**src/rtl/control_sequencer_if.sv**
```systemverilog
// Control bus between the hardwired sequencer and the datapath / select-encode stage.
// The sequencer is the master: it consumes opcode and mem_ready and drives every strobe.
interface control_sequencer_if;
    logic [4:0] opcode;
    logic       mem_ready;
    logic       Gra, Grb, Grc;
    logic       Rin, Rout, BAout, Cout;
    logic       PCout, PCin, IncPC, IRin;
    logic       MARin, MDRin, MDRout;
    logic       Read, Write;
    logic       Yin, Zin, Zlowout, Zhighout, HIin, LOin;
    logic [4:0] alu_op;
    logic       run;

    modport master (
        input  opcode, mem_ready,
        output Gra, Grb, Grc, Rin, Rout, BAout, Cout,
               PCout, PCin, IncPC, IRin, MARin, MDRin, MDRout,
               Read, Write, Yin, Zin, Zlowout, Zhighout, HIin, LOin,
               alu_op, run
    );

    modport slave (
        output opcode, mem_ready,
        input  Gra, Grb, Grc, Rin, Rout, BAout, Cout,
               PCout, PCin, IncPC, IRin, MARin, MDRin, MDRout,
               Read, Write, Yin, Zin, Zlowout, Zhighout, HIin, LOin,
               alu_op, run
    );
endinterface

```
**src/rtl/control_sequencer.sv**
```systemverilog
// Hardwired multi-cycle control unit: fetch in T0-T2, per-class execute in T3-T7.
// Moore outputs decoded from the state and the opcode captured in T3.
module control_sequencer (
    input  logic                 clock,
    input  logic                 reset,
    control_sequencer_if.master  bus
);

    typedef enum logic [3:0] {
        S_RST, S_T0, S_T1, S_T2, S_T3, S_T4, S_T5, S_T6, S_T7, S_HALT
    } state_t;

    typedef enum logic [3:0] {
        C_ALU, C_IMM, C_LDI, C_LD, C_ST, C_MUL, C_NEG, C_HALT, C_NONE
    } cls_t;

    typedef struct packed {
        logic gra, grb, grc, rin, rout, baout, cout;
        logic pcout, pcin, incpc, irin;
        logic marin, mdrin, mdrout, rd, wr;
        logic yin, zin, zlowout, zhighout, hiin, loin;
    } ctl_t;

    localparam logic [4:0] ALU_ADD = 5'b00011;

    state_t     state, state_nxt;
    cls_t       cls;
    ctl_t       ctl;
    logic [4:0] alu;
    logic       run;
    logic [4:0] op_q;
    logic [4:0] cur_op;
    logic       fetch_wait;

    function automatic cls_t decode(input logic [4:0] op);
        cls_t c;
        case (op) inside
            [5'b00011:5'b01011]: c = C_ALU;
            [5'b01100:5'b01110]: c = C_IMM;
            5'b00001:            c = C_LDI;
            5'b00000:            c = C_LD;
            5'b00010:            c = C_ST;
            5'b01111, 5'b10000:  c = C_MUL;
            5'b10001, 5'b10010:  c = C_NEG;
            5'b11011:            c = C_HALT;
            default:             c = C_NONE;
        endcase
        return c;
    endfunction

    // During T3 the live opcode is decoded; afterwards only the captured copy matters.
    assign cur_op = (state == S_T3) ? bus.opcode : op_q;
    assign cls    = decode(cur_op);

    always_ff @(posedge clock or posedge reset) begin
        if (reset) begin
            state      <= S_RST;
            fetch_wait <= 1'b0;
        end else begin
            state      <= state_nxt;
            fetch_wait <= (state == S_T1) && !bus.mem_ready;
        end
    end

    always_ff @(posedge clock) begin
        if (state == S_T3)
            op_q <= bus.opcode;
    end

    always_comb begin
        state_nxt = state;
        case (state)
            S_RST:  state_nxt = S_T0;
            S_T0:   state_nxt = S_T1;
            S_T1:   state_nxt = bus.mem_ready ? S_T2 : S_T1;
            S_T2:   state_nxt = S_T3;
            S_T3: begin
                case (cls)
                    C_HALT:  state_nxt = S_HALT;
                    C_NONE:  state_nxt = S_T0;
                    default: state_nxt = S_T4;
                endcase
            end
            S_T4:   state_nxt = (cls == C_NEG) ? S_T0 : S_T5;
            S_T5:   state_nxt = (cls == C_LD || cls == C_ST || cls == C_MUL) ? S_T6 : S_T0;
            S_T6: begin
                case (cls)
                    C_LD:    state_nxt = bus.mem_ready ? S_T7 : S_T6;
                    C_ST:    state_nxt = S_T7;
                    default: state_nxt = S_T0;
                endcase
            end
            S_T7: begin
                if (cls == C_ST)
                    state_nxt = bus.mem_ready ? S_T0 : S_T7;
                else
                    state_nxt = S_T0;
            end
            S_HALT: state_nxt = S_HALT;
            default: state_nxt = S_RST;
        endcase
    end

    always_comb begin
        ctl = '0;
        alu = ALU_ADD;
        run = (state != S_HALT);
        case (state)
            S_T0: begin
                ctl.pcout = 1'b1; ctl.marin = 1'b1; ctl.incpc = 1'b1; ctl.zin = 1'b1;
            end
            S_T1: begin
                // PC is reloaded only once even if the fetch read stalls.
                ctl.zlowout = 1'b1; ctl.pcin = !fetch_wait; ctl.rd = 1'b1; ctl.mdrin = 1'b1;
            end
            S_T2: begin
                ctl.mdrout = 1'b1; ctl.irin = 1'b1;
            end
            S_T3: begin
                case (cls)
                    C_ALU, C_IMM: begin ctl.grb = 1'b1; ctl.rout = 1'b1; ctl.yin = 1'b1; end
                    C_LDI, C_LD, C_ST: begin ctl.grb = 1'b1; ctl.baout = 1'b1; ctl.yin = 1'b1; end
                    C_MUL: begin ctl.gra = 1'b1; ctl.rout = 1'b1; ctl.yin = 1'b1; end
                    C_NEG: begin ctl.grb = 1'b1; ctl.rout = 1'b1; ctl.zin = 1'b1; alu = cur_op; end
                    default: ;
                endcase
            end
            S_T4: begin
                case (cls)
                    C_ALU: begin ctl.grc = 1'b1; ctl.rout = 1'b1; ctl.zin = 1'b1; alu = cur_op; end
                    C_IMM: begin ctl.cout = 1'b1; ctl.zin = 1'b1; alu = cur_op; end
                    C_LDI, C_LD, C_ST: begin ctl.cout = 1'b1; ctl.zin = 1'b1; end
                    C_MUL: begin ctl.grb = 1'b1; ctl.rout = 1'b1; ctl.zin = 1'b1; alu = cur_op; end
                    C_NEG: begin ctl.zlowout = 1'b1; ctl.gra = 1'b1; ctl.rin = 1'b1; end
                    default: ;
                endcase
            end
            S_T5: begin
                case (cls)
                    C_ALU, C_IMM, C_LDI: begin ctl.zlowout = 1'b1; ctl.gra = 1'b1; ctl.rin = 1'b1; end
                    C_LD, C_ST: begin ctl.zlowout = 1'b1; ctl.marin = 1'b1; end
                    C_MUL: begin ctl.zlowout = 1'b1; ctl.loin = 1'b1; end
                    default: ;
                endcase
            end
            S_T6: begin
                case (cls)
                    C_LD:  begin ctl.rd = 1'b1; ctl.mdrin = 1'b1; end
                    C_ST:  begin ctl.gra = 1'b1; ctl.rout = 1'b1; ctl.mdrin = 1'b1; end
                    C_MUL: begin ctl.zhighout = 1'b1; ctl.hiin = 1'b1; end
                    default: ;
                endcase
            end
            S_T7: begin
                case (cls)
                    C_LD: begin ctl.mdrout = 1'b1; ctl.gra = 1'b1; ctl.rin = 1'b1; end
                    C_ST: ctl.wr = 1'b1;
                    default: ;
                endcase
            end
            default: ;
        endcase
    end

    assign bus.Gra      = ctl.gra;
    assign bus.Grb      = ctl.grb;
    assign bus.Grc      = ctl.grc;
    assign bus.Rin      = ctl.rin;
    assign bus.Rout     = ctl.rout;
    assign bus.BAout    = ctl.baout;
    assign bus.Cout     = ctl.cout;
    assign bus.PCout    = ctl.pcout;
    assign bus.PCin     = ctl.pcin;
    assign bus.IncPC    = ctl.incpc;
    assign bus.IRin     = ctl.irin;
    assign bus.MARin    = ctl.marin;
    assign bus.MDRin    = ctl.mdrin;
    assign bus.MDRout   = ctl.mdrout;
    assign bus.Read     = ctl.rd;
    assign bus.Write    = ctl.wr;
    assign bus.Yin      = ctl.yin;
    assign bus.Zin      = ctl.zin;
    assign bus.Zlowout  = ctl.zlowout;
    assign bus.Zhighout = ctl.zhighout;
    assign bus.HIin     = ctl.hiin;
    assign bus.LOin     = ctl.loin;
    assign bus.alu_op   = alu;
    assign bus.run      = run;

endmodule

```
**src/flat_wrapper.sv**
```systemverilog
// flat-port wrapper written by rule: the top's interface ports become plain ports
module control_sequencer_flat 
  (clock, reset, bus_opcode, bus_mem_ready, bus_Gra, bus_Grb, bus_Grc, bus_Rin, bus_Rout, bus_BAout, bus_Cout, bus_PCout, bus_PCin, bus_IncPC, bus_IRin, bus_MARin, bus_MDRin, bus_MDRout, bus_Read, bus_Write, bus_Yin, bus_Zin, bus_Zlowout, bus_Zhighout, bus_HIin, bus_LOin, bus_alu_op, bus_run);
  control_sequencer_if bus_i ();
  input  logic clock;
  input  logic reset;
  input wire logic [$bits(bus_i.opcode)-1:0] bus_opcode;
  input wire logic [$bits(bus_i.mem_ready)-1:0] bus_mem_ready;
  output wire logic [$bits(bus_i.Gra)-1:0] bus_Gra;
  output wire logic [$bits(bus_i.Grb)-1:0] bus_Grb;
  output wire logic [$bits(bus_i.Grc)-1:0] bus_Grc;
  output wire logic [$bits(bus_i.Rin)-1:0] bus_Rin;
  output wire logic [$bits(bus_i.Rout)-1:0] bus_Rout;
  output wire logic [$bits(bus_i.BAout)-1:0] bus_BAout;
  output wire logic [$bits(bus_i.Cout)-1:0] bus_Cout;
  output wire logic [$bits(bus_i.PCout)-1:0] bus_PCout;
  output wire logic [$bits(bus_i.PCin)-1:0] bus_PCin;
  output wire logic [$bits(bus_i.IncPC)-1:0] bus_IncPC;
  output wire logic [$bits(bus_i.IRin)-1:0] bus_IRin;
  output wire logic [$bits(bus_i.MARin)-1:0] bus_MARin;
  output wire logic [$bits(bus_i.MDRin)-1:0] bus_MDRin;
  output wire logic [$bits(bus_i.MDRout)-1:0] bus_MDRout;
  output wire logic [$bits(bus_i.Read)-1:0] bus_Read;
  output wire logic [$bits(bus_i.Write)-1:0] bus_Write;
  output wire logic [$bits(bus_i.Yin)-1:0] bus_Yin;
  output wire logic [$bits(bus_i.Zin)-1:0] bus_Zin;
  output wire logic [$bits(bus_i.Zlowout)-1:0] bus_Zlowout;
  output wire logic [$bits(bus_i.Zhighout)-1:0] bus_Zhighout;
  output wire logic [$bits(bus_i.HIin)-1:0] bus_HIin;
  output wire logic [$bits(bus_i.LOin)-1:0] bus_LOin;
  output wire logic [$bits(bus_i.alu_op)-1:0] bus_alu_op;
  output wire logic [$bits(bus_i.run)-1:0] bus_run;
  assign bus_i.opcode = bus_opcode;
  assign bus_i.mem_ready = bus_mem_ready;
  assign bus_Gra = bus_i.Gra;
  assign bus_Grb = bus_i.Grb;
  assign bus_Grc = bus_i.Grc;
  assign bus_Rin = bus_i.Rin;
  assign bus_Rout = bus_i.Rout;
  assign bus_BAout = bus_i.BAout;
  assign bus_Cout = bus_i.Cout;
  assign bus_PCout = bus_i.PCout;
  assign bus_PCin = bus_i.PCin;
  assign bus_IncPC = bus_i.IncPC;
  assign bus_IRin = bus_i.IRin;
  assign bus_MARin = bus_i.MARin;
  assign bus_MDRin = bus_i.MDRin;
  assign bus_MDRout = bus_i.MDRout;
  assign bus_Read = bus_i.Read;
  assign bus_Write = bus_i.Write;
  assign bus_Yin = bus_i.Yin;
  assign bus_Zin = bus_i.Zin;
  assign bus_Zlowout = bus_i.Zlowout;
  assign bus_Zhighout = bus_i.Zhighout;
  assign bus_HIin = bus_i.HIin;
  assign bus_LOin = bus_i.LOin;
  assign bus_alu_op = bus_i.alu_op;
  assign bus_run = bus_i.run;
  control_sequencer u_core (.clock(clock), .reset(reset), .bus(bus_i));
endmodule
```
**config.mk**
```make
export PLATFORM = asap7
export DESIGN_NAME = control_sequencer_flat
export DESIGN_NICKNAME = d
export VERILOG_FILES = /design/src/rtl/control_sequencer_if.sv /design/src/rtl/control_sequencer.sv /design/src/flat_wrapper.sv
export SDC_FILE = /design/constraint.sdc
export NUM_CORES = 1
export LEC_CHECK = 0
export BUFFER_PORTS_ARGS = -buffer_cell BUFx4_ASAP7_75t_R
export CORE_MARGIN = 2.5
export CORE_UTILIZATION = 54
export CORNER = BC
export CTS_CLUSTER_DIAMETER = 8
export DETAILED_ROUTE_END_ITERATION = 10
export GPL_TIMING_DRIVEN = 0
export HOLD_SLACK_MARGIN = 2.0
export PLACE_DENSITY = 0.78
export SLEW_MARGIN = 5
export SYNTH_ARGS = -nofsm -noshare
export SYNTH_HDL_FRONTEND = slang
export SYNTH_SLANG_ARGS = --single-unit
```
**constraint.sdc**
```tcl
# times in ps, capacitances in fF
create_clock -name clock -period 300 [get_ports clock]
set_input_delay 45 -clock clock [delete_from_list [all_inputs] [get_ports clock]]
set_output_delay 45 -clock clock [all_outputs]
set_load 5 [all_outputs]
```
==> results of run 1 <==
==> cell type report <==
| type | count | area, um2 | area share, % |
|---|---|---|---|
| inverters | 20 | 0.919 | 3.60 |
| well taps | 40 | 1.17 | 4.57 |
| clock buffers | 4 | 0.394 | 1.54 |
| tie cells | 5 | 0.219 | 0.856 |
| repair buffers | 54 | 5.57 | 21.8 |
| multi-input cells | 115 | 12.6 | 49.1 |
| flip-flops and latches | 10 | 3.35 | 13.1 |
| plain buffers | 13 | 1.37 | 5.37 |
==> worst max path at each step <==
stage	to	cells after the start	start
3_5_place_dp	bus_Rout	8	u_core.state[1]
4_1_cts	bus_Zin	10	u_core.state[0]
5_1_grt	bus_Gra	10	u_core.state[0]
2_1_floorplan	bus_Gra	8	u_core.state[0]
3_3_place_gp	bus_Rout	8	u_core.state[1]
6_report	bus_Gra	10	u_core.state[0]
==> metal layers <==
metal | part of all wire, % | GRT usage [%] | wire [um]
M7 | 0 | 0 | 0
M6 | 0 | 0 | 0
M5 | 3.6 | 1.70 | 20
M3 | 50 | 12.6 | 281
M2 | 32 | 11.9 | 177
M4 | 14 | 2.71 | 79
==> timing repair <==
item	in CTS	in global routing
endpoints found under the hold margin	0	0
endpoints found under the setup margin	11	8
setup buffers	15	4
resized for setup	12	12
pin swaps	6	7
==> critical path, stage by stage, from the launching register on <==
cell and delay (ps):
DFFASRHQNx1 43, BUFx6f 16, AND2x4 18, AND3x4 23, OAI21x1 15, INVx4 10, AND4x1 24, BUFx6f 15
AO211x2 22, AO221x2 17, BUFx6f 14
==> registers in the layout, summed over array words and instances, names as in the netlist <==
| signal | flops |
|---|---|
| u_core.fetch_wait | 1 |
| u_core.op_q | 5 |
| u_core.state | 4 |
==> synth_stat cells (all sizes together), types with 2 or more instances <==
library cell	instances	share of area, %
AOI22	2	1.6
AOI211	2	2.0
AOI21	3	2.0
OR3	7	3.5
DFFASRHQN	5	11
DFFHQN	5	8.2
BUF	14	7.1
OR2	3	1.5
INV	20	5.2
NOR2	4	2.0
AO21	11	5.4
XNOR2	3	2.7
AND2	13	6.8
AO221	4	3.4
AO32	2	1.3
OA21	10	5.8
OR4	8	4.6
AND5	3	2.0
AND4	9	5.2
AND3	11	6.1
NAND2	12	5.9
OAI21	2	1.3
==> power by group <==
part	switching, uW	total (uW)	internal (uW)
registers	12.6	95.6	83.0
logic	307	597	290
clock network	20.5	48.8	28.3
==> through the flow <==
step	TNS [ps]	worst slack, ps
after floorplan	0	37.4
after global placement	0	13.0
after detailed placement	0	12.2
after CTS	0	0.386
after global routing	-17.2	-6.07
final	0	0.822
==> kinds of logic after synthesis <==
logic type,Yosys count
other cells,1
flops,10
compound gates,41
buf+inv,34
simple gates,71
xor+xnor,3
==> flow_summary.ini, run 1 <==
[outcome]
status = completed

[worst_setup_path]
regToRegSetupSlack_ps = 68
crit_fanout = 7
reg2reg_from = u_core.state[0]
rr_endpoint = u_core.state[2]
arrival_ps = 254
crit_required_ps = 255
critPathCaptureType = output port
setup.worst_path.class = reg -> out
reg2reg_depth = 10
startpoint_type = flip-flop

[placed_design]
hpwl_um = 409
gp_congestion = 0.512
dp_cells = 239
port_buffers = 35
placed_area_um2 = 22.6

[sta]
period_needed_ps = 299
clock_skew_ps = 1.50
holdWs_ps = 22.5
worst_pin_slew_ps = 37.9
hold_violations = 0
slew_headroom_pct = 88.1
setup_viol = 0
grt_setup_unrepaired = true
fmax_mhz = 3340
finalMaxSlewViolations = 0
fin_crit_sh_pct = 99.7

[finish]
final_cell_area_um2 = 25.5
instances_no_fill = 261
most-common-layout-cells = 30 x BUFx4, 21 x BUFx3, 19 x INVx1
drive_gt1_share_pct = 50.7
final_core_util_pct = 83.4
final_common_cell = BUFx4
fin_nets = 230
antenna_cells = 0
area.growth.synth_to_final_pct = 44.4
nFillCells = 158

[logic_synthesis]
syn_avg_cell_area_um2 = 0.111
synth_ff_type = DFFHQNx1
synthesis.area_um2 = 17.7
yosys_warnings = 1
synthXorXnorAreaFrac_pct = 2.72
synth_comb_area_leader = simple AND/OR/NAND/NOR gates
synthSimpleGateAreaFrac_pct = 38.2
synth_cells = 160
ys_ff_latch = 10
synth_compound_area_share_pct = 27.6
yosys.cell_types.count = 35
synthAdderAreaFrac_pct = 0
yosysSeqAreaShare_pct = 19.0
async_reset_ff_share_pct = 50.0

[floorplan]
die_y_um = 10.7
dieArea_um2 = 115
dieWidth_um = 10.7
ios = 36
core-area_um2 = 30.6
rows = 20
initial_core_util_pct = 57.8

[global_routing]
grt_pass1_vias = 1718
globalRouteOverflowTotal = 0
grt_pass1_wl_um = 875
grt_start_max_net_pins = 11
grt_usage_pct = 5.97

[clock_tree]
cts_sinks = 10
numCtsBuffers = 3
cts_max_level = 1
cts_tree = built
holdBufCountCts = 0
clock_path_buffers = 2
clk_latency_ps = 31
cts_root_buf = BUFx2
clkTransAtPathRegs_ps = 17

[detailed_routing]
viasPerCell = 7.07
drc = 0
drt_wl_total_um = 558
detail_route.wl_per_cell_um = 2.14
drt-initial-drc-count = 37
firstDrtPassIters = 4
dr_total_vias = 1844
antenna_left = 0

[power]
ir_worst_vdd_uv = 14900
pwr_density_cell_nw_per_um2 = 29000
p_leak_uw = 0.0186
finalPower_uw = 742

[flow_run]
cap_violations = 0

[worst_hold_path]
hold_class = in -> async
Power figures use the tool's default switching activity.
==> run 2, diff against run 1 <==
- CELL_PAD_IN_SITES_DETAIL_PLACEMENT: unset -> 1
- CELL_PAD_IN_SITES_GLOBAL_PLACEMENT: unset -> 1
- CORE_MARGIN: 2.5 -> 1
- CORE_UTILIZATION: 54 -> 40
- PLACE_DENSITY: 0.78 -> 0.77
==> run 2 against run 1 <==
The run now ends with negative setup slack unresolved; hold slack got worse by 0.40 ps; non-clock buffer count increased by 1; first-iteration DRC count down 8.1%; sequential share of layout area fell by 0.060 points; design area is 0.46% higher; fmax fell by 0.73%; clock power shrank 2%; critical path type unchanged.
==> flow_summary.ini, run 2 (same netlist as run 1, synthesis figures left out) <==
[global_routing]
grt_start_max_net_pins = 11
globalRouteOverflowTotal = 0
grt_pass1_vias = 1748
grt_pass1_wl_um = 889
grt_usage_pct = 9.48

[finish]
largest_register = u_core.op_q
antenna_cells = 0
largest_register_ffs = 5
drive_gt1_share_pct = 50.5
area.growth.synth_to_final_pct = 45.1
reg.largest.list = u_core.op_q (5), u_core.state (4), u_core.fetch_wait (1)
final_common_cell = BUFx4
fin_nets = 231
regArea_um2 = 3.35
most-common-layout-cells = 29 x BUFx4, 21 x BUFx3, 18 x INVx1
nFillCells = 348
multiInputGateArea_um2 = 12.4

[sta]
setup_viol = 3
finalMaxSlewViolations = 0
holdWs_ps = 22.1
fin_crit_sh_pct = 100
slew_headroom_pct = 88.0
worst_pin_slew_ps = 38.4
hold_violations = 0
fin_ws_ps = -1.37
fmax_mhz = 3320
clock_skew_ps = 1.62
period_needed_ps = 301
grt_setup_unrepaired = true

[placed_design]
port_buffers = 35
hpwl_um = 401
pre_cts_ws_ps = 9.45
gp_congestion = 0.479

[outcome]
status = finished with violations
violations = negative setup slack

[worst_setup_path]
reg2reg_from = u_core.state[3]
crit_fanout = 7
cp_top_family = simple AND/OR/NAND/NOR gates
startpoint_type = flip-flop
critPathSlowestCell = DFFASRHQNx1
regToRegSetupSlack_ps = 72
slowest_delay_ps = 43
path_buf_inv = 3
cp_cell_sequence = BUFx6f > AND2x4 > AND3x4 > OAI21x1 > BUFx3 > AND5x1 > AO211x2 > AO221x2 > BUFx6f
rr_endpoint = u_core.state[1]
crit_top_cell = BUFx6f
crit_required_ps = 255
arrival_ps = 256
reg2reg_depth = 10
critPathCaptureType = output port
setup.worst_path.class = reg -> out

[floorplan]
ios = 36
dieArea_um2 = 74.8
die_y_um = 8.65
rows = 24
dieWidth_um = 8.65
initial_core_util_pct = 41.4
core-area_um2 = 42.7

[detailed_routing]
dr_total_vias = 1855
antenna_left = 0
drt-initial-drc-count = 34
detail_route.wl_per_cell_um = 2.11
firstDrtPassIters = 2
drt_wl_total_um = 570
viasPerCell = 6.87
drc = 0

[clock_tree]
clk_latency_ps = 31
cts_max_level = 1
cts_sinks = 10
holdBufCountCts = 0
cts_tree = built
cts_root_buf = BUFx2
clock_path_buffers = 2
numCtsBuffers = 3
clkTransAtPathRegs_ps = 15

[flow_run]
cap_violations = 0

[worst_hold_path]
hold_class = in -> async

[power]
p_leak_uw = 0.0186
pwr_density_cell_nw_per_um2 = 28500
finalPower_uw = 732
ir_worst_vdd_uv = 3790
==> run 2: changes by cell type in the layout (fill, tap and decap cells not counted), sizes merged <==
cell / change
BUF: +1
==> run 2: power by group <==
| part | switching, uW | internal [uW] |
|---|---|---|
| Combinational | 306 | 281 |
| Clock | 19.5 | 28.3 |
| Sequential | 14.6 | 83.1 |
==> run 2: metal layers <==
layer  routed length (um)  up-vias  track usage (%)
M7                      0        -                0
M3                    283      122             18.5
M1                      -      693                -
M2                    213     1014             21.2
M4                     52       26             2.83
M5                     21        0             3.53
M6                      0        0                0
==> run 2: layout make-up <==
class | instances | area share, %
Timing Repair Buffer | 54 | 21.4
Tie cell | 5 | 0.852
Sequential cell | 10 | 13.1
Multi-Input combinational cell | 115 | 48.2
Inverter | 20 | 3.64
Tap cell | 48 | 5.45
Clock buffer | 4 | 1.53
Buffer | 14 | 5.85
==> run 2: metrics by stage <==
stage                     std cells  cell area (um2)  TNS, ps  utilization, %
after floorplan                 164             17.9        0               -
after global placement          247             22.8        0            53.5
after detailed placement        247             22.8        0            53.5
after CTS                       265             25.1        0            58.8
after global routing            270             25.7    -37.0            60.1
final                           270             25.7    -2.54            60.1
==> run 2: worst max-delay path by stage <==
stage,from,endpoint,slack [ps],cells after the start
after CTS,u_core.state[3],bus_Gra,0.09,9
after global placement,u_core.state[1],bus_Rout,12,8
after detailed placement,u_core.state[1],bus_Rout,9,8
after global routing,u_core.state[0],bus_Gra,-8,10
final,u_core.state[3],bus_Gra,-1,9
after floorplan,u_core.state[0],bus_Gra,37,8
==> run 2: timing repair <==
item,CTS,global route
gates cloned,0,0
pin swaps,6,7
endpoints found under the setup margin,13,10
setup buffers,14,5
gates resized for setup,18,6
==> run 3, diff against run 2 <==
- SETUP_SLACK_MARGIN: unset -> 5.0
==> run 3 against run 2 <==
Critical endpoint unchanged; total power up 5.7%; the run now ends clean; final cell count up 2.6%; register-to-register slack about the same; flip-flop and latch count unchanged.
==> flow_summary.ini, run 3 (same netlist as run 1, synthesis figures left out) <==
[floorplan]
dieArea_um2 = 74.8
initial_core_util_pct = 41.4
rows = 24
ios = 36
core-area_um2 = 42.7
dieWidth_um = 8.65
die_y_um = 8.65

[worst_setup_path]
critPathCaptureType = output port
critPathSlowestCell = DFFASRHQNx1
crit_fanout = 7
slowest_delay_ps = 43
setup.worst_path.class = reg -> out
crit_top_cell = BUFx6f
startpoint_type = flip-flop
crit_required_ps = 255
path_buf_inv = 4
arrival_ps = 254
cp_cell_sequence = BUFx6f > AND2x4 > AND3x4 > OAI21x1 > INVx4 > AND4x1 > BUFx6f > AO211x2 > AO221x2 > BUFx6f
cp_top_family = simple AND/OR/NAND/NOR gates

[global_routing]
grt_pass1_vias = 1750
grt_usage_pct = 9.66
globalRouteOverflowTotal = 0
grt_pass1_wl_um = 903
grt_start_max_net_pins = 11

[finish]
largest_register_ffs = 5
drive_gt1_share_pct = 52.8
largest_register = u_core.op_q
area.growth.synth_to_final_pct = 51.9
final_core_util_pct = 62.9
fin_nets = 238
nFillCells = 348
reg.largest.list = u_core.op_q (5), u_core.state (4), u_core.fetch_wait (1)
antenna_cells = 0
final_common_cell = BUFx3
most-common-layout-cells = 26 x BUFx3, 25 x BUFx4, 18 x INVx1

[power]
ir_worst_vdd_uv = 3820
swShare_pct = 45.4
power_switching_uw = 351
pwr_density_cell_nw_per_um2 = 28800
finalPower_uw = 774
pwr-share-clk_pct = 6.3
p_seq_share_pct = 12.6
p_leak_uw = 0.0201
p_int_uw = 423
p_comb_share_pct = 81.1

[clock_tree]
clkTransAtPathRegs_ps = 16
clk_latency_ps = 31
cts_sinks = 10
holdBufCountCts = 0
cts_root_buf = BUFx2
clock_path_buffers = 2
cts_tree = built
numCtsBuffers = 3
cts_max_level = 1

[sta]
holdWs_ps = 21.7
period_needed_ps = 299
grt_setup_unrepaired = true
hold_violations = 0
fmax_mhz = 3340
fin_setup_tns_ps = 0
finalMaxSlewViolations = 0
worst_pin_slew_ps = 38.4
fin_crit_sh_pct = 99.8
setup_viol = 0
slew_headroom_pct = 88.0
clock_skew_ps = 1.75

[detailed_routing]
viasPerCell = 6.61
drc = 0
drt-initial-drc-count = 22
dr_total_vias = 1832
detail_route.wl_per_cell_um = 2.11
antenna_left = 0
firstDrtPassIters = 2
drt_wl_total_um = 584

[flow_run]
cap_violations = 0

[placed_design]
gp_congestion = 0.479
port_buffers = 35
hpwl_um = 401

[outcome]
status = completed

[worst_hold_path]
hold_class = in -> async
==> run 3: per-layer routing <==
layer | GRT usage [%] | up-vias | wire [um]
M1 | - | 707 | -
M2 | 21.4 | 986 | 220
M3 | 19.5 | 117 | 289
M4 | 2.61 | 22 | 53
M5 | 3.14 | 0 | 20
M6 | 0 | 0 | 0
M7 | 0 | - | 0
==> run 3: area by class of cell <==
class	count	area, um2	share of cell area, %
tie cells	5	0.219	0.814
inverters	20	0.933	3.47
plain buffers	14	1.57	5.86
multi-input cells	115	12.6	47.0
well taps	48	1.40	5.21
flip-flops and latches	10	3.35	12.5
clock buffers	4	0.394	1.47
repair buffers	61	6.37	23.7
==> run 3: repair_timing <==
action                                  CTS  global route
pin swaps                                 9             5
setup buffers                            17             9
endpoints found under the setup margin   17            14
gates resized for setup                  22            17
==> run 3: worst register-to-register path, stage delays in order, from the launching register on <==
cell and delay, ps:
DFFASRHQNx1 43, BUFx6f 18, AND2x4 17, AND3x4 21, OAI21x1 22, INVx4 11
OAI22x1 21, BUFx6f 17, BUFx3 14, AOI211x1 16, NAND2x1 14
==> run 3: power groups by stage <==
| stage | Clock, uW | Sequential [uW] | Combinational, uW |
|---|---|---|---|
| finish | 48.6 | 97.4 | 628 |
| global route | 50.3 | 98.7 | 650 |
| CTS | 48.1 | 97.4 | 579 |
| detailed placement | 0 | 100 | 503 |
| global placement | 0 | 98.9 | 497 |
| floorplan | 0 | 97.7 | 396 |
==> run 3: final timing paths <==
path / cells past startpoint / slack [ps] / startpoint / to
setup / recovery: 10 / 0.7 / u_core.state[3] / bus_Gra
hold / removal: 2 / 22 / reset / u_core.state[0]
setup reg to reg: 10 / 73 / u_core.state[3] / u_core.state[1]
hold reg to reg: 2 / 53 / u_core.op_q[3] / u_core.op_q[3]
max in group asynchronous: 2 / 268 / reset / u_core.state[2]
min in group clock: 2 / 38 / bus_opcode[2] / u_core.op_q[2]
==> run 3: through the flow <==
stage | instance area, um2 | setup WS, ps | std cells
2_1_floorplan | 17.9 | 37.4 | 164
3_3_place_gp | 22.8 | 11.7 | 247
3_5_place_dp | 22.8 | 9.45 | 247
4_1_cts | 25.6 | 3.40 | 268
5_1_grt | 26.9 | -8.14 | 277
6_report | 26.9 | 0.738 | 277
